<file path="src/rtl/parallel_frame_tx_if.sv">
// Link bundle between the parallel frame transmitter and its FIFO / link consumer.
// master = transmitter side, slave = FIFO + link sink side.
interface parallel_frame_tx_if #(
    parameter int unsigned FIFO_WIDTH = 36
);
    logic                  start;
    logic                  fifo_empty;
    logic [FIFO_WIDTH-1:0] fifo_dout;
    logic                  fifo_rd_en;
    logic                  fd0;
    logic                  fd1;
    logic                  fd2;
    logic                  fd3;
    logic                  fd4;
    logic                  fd5;
    logic                  fd6;
    logic                  fd7;
    logic                  busy;
    logic                  done;
    logic                  underflow;

    modport master (
        input  start, fifo_empty, fifo_dout,
        output fifo_rd_en, fd0, fd1, fd2, fd3, fd4, fd5, fd6, fd7,
        output busy, done, underflow
    );

    modport slave (
        output start, fifo_empty, fifo_dout,
        input  fifo_rd_en, fd0, fd1, fd2, fd3, fd4, fd5, fd6, fd7,
        input  busy, done, underflow
    );
endinterface

</file>
<file path="src/rtl/parallel_frame_tx.sv">
// Transmit side of the 8-line parallel frame link: pops 32-bit words from a FWFT FIFO
// and sends NFRAMES frames of {HEADER, 4*FRAME_WORDS payload bytes} per start request.
module parallel_frame_tx #(
    parameter int unsigned FIFO_WIDTH  = 36,
    parameter int unsigned FRAME_WORDS = 12,
    parameter int unsigned NFRAMES     = 100,
    parameter logic [7:0]  HEADER      = 8'hBC,
    parameter logic [7:0]  IDLE_BYTE   = 8'h00,
    parameter logic [7:0]  PAD_BYTE    = 8'hFF
) (
    input  logic                  clk,
    input  logic                  rst,
    parallel_frame_tx_if.master   link
);
    localparam int unsigned FRAME_BYTES = 4 * FRAME_WORDS;
    localparam int unsigned BCNT_W      = $clog2(FRAME_BYTES);
    localparam int unsigned FCNT_W      = 16;
    localparam logic [BCNT_W-1:0] LAST_BYTE  = BCNT_W'(FRAME_BYTES - 1);
    localparam logic [FCNT_W-1:0] LAST_FRAME = FCNT_W'(NFRAMES - 1);

    // State names the byte loaded into fd at the next rising edge.
    localparam logic [1:0] ST_IDLE    = 2'd0;
    localparam logic [1:0] ST_HEADER  = 2'd1;
    localparam logic [1:0] ST_PAYLOAD = 2'd2;

    logic [1:0]        state_q,     state_d;
    logic [BCNT_W-1:0] byte_cnt_q,  byte_cnt_d;
    logic [FCNT_W-1:0] frame_cnt_q, frame_cnt_d;
    logic [7:0]        fd_q,        fd_d;
    logic [23:0]       shift_q,     shift_d;
    logic              busy_q,      busy_d;
    logic              done_q,      done_d;
    logic              underflow_q, underflow_d;
    logic              rd_en_c;

    logic [FIFO_WIDTH-1:0] head_word;
    logic                  unused_head_hi;
    logic                  word_slot;

    assign head_word      = link.fifo_dout;
    assign unused_head_hi = ^head_word[FIFO_WIDTH-1:32];
    assign word_slot      = (byte_cnt_q[1:0] == 2'd0);

    // State and registered outputs.
    always_ff @(posedge clk or posedge rst) begin
        if (rst) begin
            state_q     <= ST_IDLE;
            byte_cnt_q  <= '0;
            frame_cnt_q <= '0;
            fd_q        <= IDLE_BYTE;
            shift_q     <= '0;
            busy_q      <= 1'b0;
            done_q      <= 1'b0;
            underflow_q <= 1'b0;
        end else begin
            state_q     <= state_d;
            byte_cnt_q  <= byte_cnt_d;
            frame_cnt_q <= frame_cnt_d;
            fd_q        <= fd_d;
            shift_q     <= shift_d;
            busy_q      <= busy_d;
            done_q      <= done_d;
            underflow_q <= underflow_d;
        end
    end

    // Next-state, next-byte and pop strobe.
    always_comb begin
        state_d     = state_q;
        byte_cnt_d  = byte_cnt_q;
        frame_cnt_d = frame_cnt_q;
        fd_d        = IDLE_BYTE;
        shift_d     = shift_q;
        busy_d      = busy_q;
        done_d      = 1'b0;
        underflow_d = underflow_q;
        rd_en_c     = 1'b0;

        case (state_q)
            ST_IDLE: begin
                fd_d   = IDLE_BYTE;
                busy_d = 1'b0;
                if (link.start) begin
                    state_d     = ST_HEADER;
                    frame_cnt_d = '0;
                    underflow_d = 1'b0;
                end
            end

            ST_HEADER: begin
                fd_d       = HEADER;
                byte_cnt_d = '0;
                busy_d     = 1'b1;
                state_d    = ST_PAYLOAD;
            end

            ST_PAYLOAD: begin
                busy_d = 1'b1;
                if (word_slot) begin
                    if (!link.fifo_empty) begin
                        rd_en_c = 1'b1;
                        fd_d    = head_word[31:24];
                        shift_d = head_word[23:0];
                    end else begin
                        // Keep frame length fixed: pad the whole word slot.
                        fd_d        = PAD_BYTE;
                        shift_d     = {PAD_BYTE, PAD_BYTE, PAD_BYTE};
                        underflow_d = 1'b1;
                    end
                end else begin
                    fd_d    = shift_q[23:16];
                    shift_d = {shift_q[15:0], 8'h00};
                end

                if (byte_cnt_q == LAST_BYTE) begin
                    byte_cnt_d = '0;
                    if (frame_cnt_q == LAST_FRAME) begin
                        done_d  = 1'b1;
                        state_d = ST_IDLE;
                    end else begin
                        frame_cnt_d = frame_cnt_q + FCNT_W'(1);
                        state_d     = ST_HEADER;
                    end
                end else begin
                    byte_cnt_d = byte_cnt_q + BCNT_W'(1);
                end
            end

            default: begin
                state_d = ST_IDLE;
            end
        endcase
    end

    assign link.fifo_rd_en = rd_en_c;
    assign link.fd0        = fd_q[7];
    assign link.fd1        = fd_q[6];
    assign link.fd2        = fd_q[5];
    assign link.fd3        = fd_q[4];
    assign link.fd4        = fd_q[3];
    assign link.fd5        = fd_q[2];
    assign link.fd6        = fd_q[1];
    assign link.fd7        = fd_q[0];
    assign link.busy       = busy_q;
    assign link.done       = done_q;
    assign link.underflow  = underflow_q;
endmodule

</file>
<file path="src/flat_wrapper.sv">
// flat-port wrapper written by rule: the top's interface ports become plain ports
module parallel_frame_tx_flat 
#(
    parameter int unsigned FIFO_WIDTH  = 36,
    parameter int unsigned FRAME_WORDS = 12,
    parameter int unsigned NFRAMES     = 100,
    parameter logic [7:0]  HEADER      = 8'hBC,
    parameter logic [7:0]  IDLE_BYTE   = 8'h00,
    parameter logic [7:0]  PAD_BYTE    = 8'hFF
)
  (clk, rst, link_start, link_fifo_empty, link_fifo_dout, link_fifo_rd_en, link_fd0, link_fd1, link_fd2, link_fd3, link_fd4, link_fd5, link_fd6, link_fd7, link_busy, link_done, link_underflow);
  parallel_frame_tx_if #(.FIFO_WIDTH(FIFO_WIDTH)) link_i ();
  input  logic clk;
  input  logic rst;
  input wire logic [$bits(link_i.start)-1:0] link_start;
  input wire logic [$bits(link_i.fifo_empty)-1:0] link_fifo_empty;
  input wire logic [$bits(link_i.fifo_dout)-1:0] link_fifo_dout;
  output wire logic [$bits(link_i.fifo_rd_en)-1:0] link_fifo_rd_en;
  output wire logic [$bits(link_i.fd0)-1:0] link_fd0;
  output wire logic [$bits(link_i.fd1)-1:0] link_fd1;
  output wire logic [$bits(link_i.fd2)-1:0] link_fd2;
  output wire logic [$bits(link_i.fd3)-1:0] link_fd3;
  output wire logic [$bits(link_i.fd4)-1:0] link_fd4;
  output wire logic [$bits(link_i.fd5)-1:0] link_fd5;
  output wire logic [$bits(link_i.fd6)-1:0] link_fd6;
  output wire logic [$bits(link_i.fd7)-1:0] link_fd7;
  output wire logic [$bits(link_i.busy)-1:0] link_busy;
  output wire logic [$bits(link_i.done)-1:0] link_done;
  output wire logic [$bits(link_i.underflow)-1:0] link_underflow;
  assign link_i.start = link_start;
  assign link_i.fifo_empty = link_fifo_empty;
  assign link_i.fifo_dout = link_fifo_dout;
  assign link_fifo_rd_en = link_i.fifo_rd_en;
  assign link_fd0 = link_i.fd0;
  assign link_fd1 = link_i.fd1;
  assign link_fd2 = link_i.fd2;
  assign link_fd3 = link_i.fd3;
  assign link_fd4 = link_i.fd4;
  assign link_fd5 = link_i.fd5;
  assign link_fd6 = link_i.fd6;
  assign link_fd7 = link_i.fd7;
  assign link_busy = link_i.busy;
  assign link_done = link_i.done;
  assign link_underflow = link_i.underflow;
  parallel_frame_tx #(.FIFO_WIDTH(FIFO_WIDTH), .FRAME_WORDS(FRAME_WORDS), .NFRAMES(NFRAMES), .HEADER(HEADER), .IDLE_BYTE(IDLE_BYTE), .PAD_BYTE(PAD_BYTE)) u_core (.clk(clk), .rst(rst), .link(link_i));
endmodule
</file>
<file path="config.mk">
export PLATFORM = ihp-sg13g2
export DESIGN_NAME = parallel_frame_tx_flat
export DESIGN_NICKNAME = d
export VERILOG_FILES = /design/src/rtl/parallel_frame_tx_if.sv /design/src/rtl/parallel_frame_tx.sv /design/src/flat_wrapper.sv
export SDC_FILE = /design/constraint.sdc
export NUM_CORES = 1
export LEC_CHECK = 0
export BUFFER_PORTS_ARGS = -buffer_cell sg13g2_buf_2
export CORE_MARGIN = 18
export CORE_UTILIZATION = 47
export DETAILED_ROUTE_END_ITERATION = 12
export PLACE_DENSITY = 0.66
export SYNTH_ARGS = -nofsm -noshare
export SYNTH_HDL_FRONTEND = slang
export SYNTH_SLANG_ARGS = --single-unit
</file>
<file path="constraint.sdc">
create_clock -name clk -period 3.1 [get_ports clk]
set_clock_uncertainty 0.1 [all_clocks]
set_input_delay 0.31 -clock clk [delete_from_list [all_inputs] [get_ports clk]]
set_output_delay 0.31 -clock clk [all_outputs]
set_load 0.01 [all_outputs]
</file>
==> metrics <==
status finished, violations left; failing checks fanout limit; TritonCTS Buffers 17; min-delay src link_fifo_dout[4]; via count 2,483; fraction of the mapped netlist area in simple logic gates 25.1%; worst r2r path cells 6; Initial Util 47.9%; WP buf/inv 1; Core Region 0.0113 sq mm; Rows 28; num ports 52; First-pass DRT Iterations 4; Setup WS pre-CTS 1.42 ns; Mean Syn Cell Area 16.7 sq um; DPL Wire Length 7.22 mm; crit path cell chain nand4_1 -> o21ai_1 -> buf_1 -> and3_1 -> nand3_1 -> a21oi_1; share of layout cells above drive strength 1 15.7%; initial antenna violation count 0; mapped cell area 0.00540 sq mm; area grow syn2layout 16.6%; Compound-Gate Fraction of Synth Area 11.7%; die area 0.0205 sq mm; CTS tree done; n_taps 0; syn_nets 364; Worst Hold Depth 3; maxcap violations 0; main combinational cell family by area after synthesis simple AND/OR/NAND/NOR gates; leakage power 342 nW; Req. time, crit path 3.21 ns; Hold Fails Final Rpt 0; number of global-route vias before repair 2,538; # placed instances 385; hold_ws 0.105 ns; Hold EP u_core.shift_q[4]; hold buffers post-CTS 0; CP startpoint kind register; root buffer cell buf_4; depth of the CTS H-tree 4; post-synthesis xor/xnor area fraction 3.49%; Syn. warnings 1; mux share of post-synthesis cell area 1.01%; RSZ-0062 raised after global routing false; CP max stage cell o21ai_1; setup TNS 0 ns; Max-slew headroom 83.5%; CP endpoint kind register; worst-path maximum fanout 8; first-pass GRT wire length 15.5 mm; Ant. Diodes 0; pin count of the biggest net entering global routing 17; cell count after synthesis 324; final net count 444; GRT Residual Overflow 0; Fillers 629; Clock Path Buffers 2; critical path's largest stage delay 0.43 ns; Cell Pwr Density 435 mW/mm^2; f_max 578 MHz; Tmin final 1.73 ns; clk sink count 59; Synth top cells by count dfrbpq_1, nor3_1, nor2_1; Post-DRT Antenna Nets 0; fin cells 407; gp weighted congestion 0.474; DRT Wirelength 9.37 mm; count of cell types in the netlist 26; post-synth top area cell dfrbpq_1; Worst R2R Setup Slack 1.37 ns; top-count cell post-synth dfrbpq_1; CP arrival 1.84 ns; sequential area share after synthesis 53.5%; Hold WC Path Type primary input to register; DR top layer Metal4; pins over their fanout limit 1; post_cts resized 0; total track usage 6.84%; final design utilization 55.8%; port bufs 47; Routed Metal3 length 4.00 mm; max-slew violations 0; Synth top area share 53.5%; Seq cells post-synth 59; crit-path leading delay family simple AND/OR/NAND/NOR gates; final worst-path cycle share 55.8%; Routed WL per cell 23.0 um; Metal2 Wirelength 5.14 mm; Metal4 WL 236 um; Final setup viols 0; Residual DRC 0; Die X-Extent 143 um; Post-CTS Setup Repair Bufs 0; Vias/cell 6.10; Post-synth top flop dfrbpq_1; Detailed Route Iter0 Violations 207; VDD IR max 3.95 mV; setup ws final 1.37 ns; critical path class register to register; clock-pin transition on the worst setup and hold timing paths 0.03 ns; largest cells by area after synthesis dfrbpq_1, nor3_1, nor2_1, o21ai_1, a21o_1; Clk Latency, worst-skew pair 0.33 ns; Slew @ Worst Pin 0.413 ns; Reg2Reg Capture Point u_core.frame_cnt_q[2]; r2r startpoint u_core.byte_cnt_q[2]; Die Y 143 um
## cells in the final DEF (no fill, tap or decap), types with 11 or more instances in the layout
master,count
buf_8,16
a21o_1,18
nand4_1,11
nor2_1,42
dfrbpq_1,59
nand3_1,11
nand2_1,14
nor3_1,47
o21ai_1,33
buf_2,47
xor2_1,11
buf_1,39
inv_1,14
## metal layers
metal / vias to the layer above / track usage [%]
Metal1: 1334 / -
Metal3: 47 / 10.0
Metal2: 1102 / 18.2
Metal4: 0 / 0.0688
Metal5: - / 0
## area by class of cell
| cell class | count | area [sq um] | area share (%) |
|---|---|---|---|
| Sequential cell | 59 | 2890 | 45.9 |
| Multi-Input combinational cell | 231 | 2230 | 35.4 |
| Timing Repair Buffer | 86 | 709 | 11.3 |
| Clock buffer | 17 | 392 | 6.22 |
| Inverter | 9 | 49.0 | 0.778 |
| Clock inverter | 5 | 27.2 | 0.432 |
## state kept, by name, indices dropped and copies added (netlist names)
name and count:
u_core.frame_cnt_q 16, u_core.link.busy 1, u_core.fd_q 8, u_core.byte_cnt_q 6
u_core.link.underflow 1, u_core.shift_q 24, u_core.link.done 1, u_core.state_q 2
## stage by stage
step                area [sq um]  total power [W]
floorplan                   5400          0.00196
global placement            5880          0.00213
detailed placement          5880          0.00215
CTS                         6300          0.00276
global route                6300          0.00290
finish                      6300          0.00274
## how the worst max path moves through the flow
stage                    startpoint               endpoint  slack, ns  cells past startpoint
2_1_floorplan                   rst   u_core.byte_cnt_q[0]       1.45                      1
3_3_place_gp   u_core.byte_cnt_q[2]  u_core.frame_cnt_q[6]       1.43                      6
3_5_place_dp   u_core.byte_cnt_q[2]  u_core.frame_cnt_q[2]       1.42                      6
4_1_cts           u_core.state_q[0]        link_fifo_rd_en       1.35                      5
5_1_grt        u_core.byte_cnt_q[2]  u_core.frame_cnt_q[8]       1.23                      6
6_report       u_core.byte_cnt_q[2]  u_core.frame_cnt_q[2]       1.37                      6
## kinds of logic after synthesis
| group | Yosys count |
|---|---|
| AO/OA/AOI/OAI | 62 |
| AND/OR/NAND/NOR | 153 |
| buffers and inverters | 34 |
| XOR/XNOR | 13 |
| flip-flops | 59 |
| multiplexers | 3 |
## worst register-to-register path: stages, from the launching register on
cell	delay, ns
dfrbpq_1	0.22
nand4_1	0.28
o21ai_1	0.43
buf_1	0.24
and3_1	0.17
nand3_1	0.09
a21oi_1	0.09
## report_power, final
| group | switching (W) | internal (W) | total [W] |
|---|---|---|---|
| Sequential | 0.0000799 | 0.00138 | 0.00146 |
| Clock | 0.000214 | 0.000393 | 0.000607 |
| Combinational | 0.000393 | 0.000278 | 0.000670 |
Power figures use the tool's default switching activity.
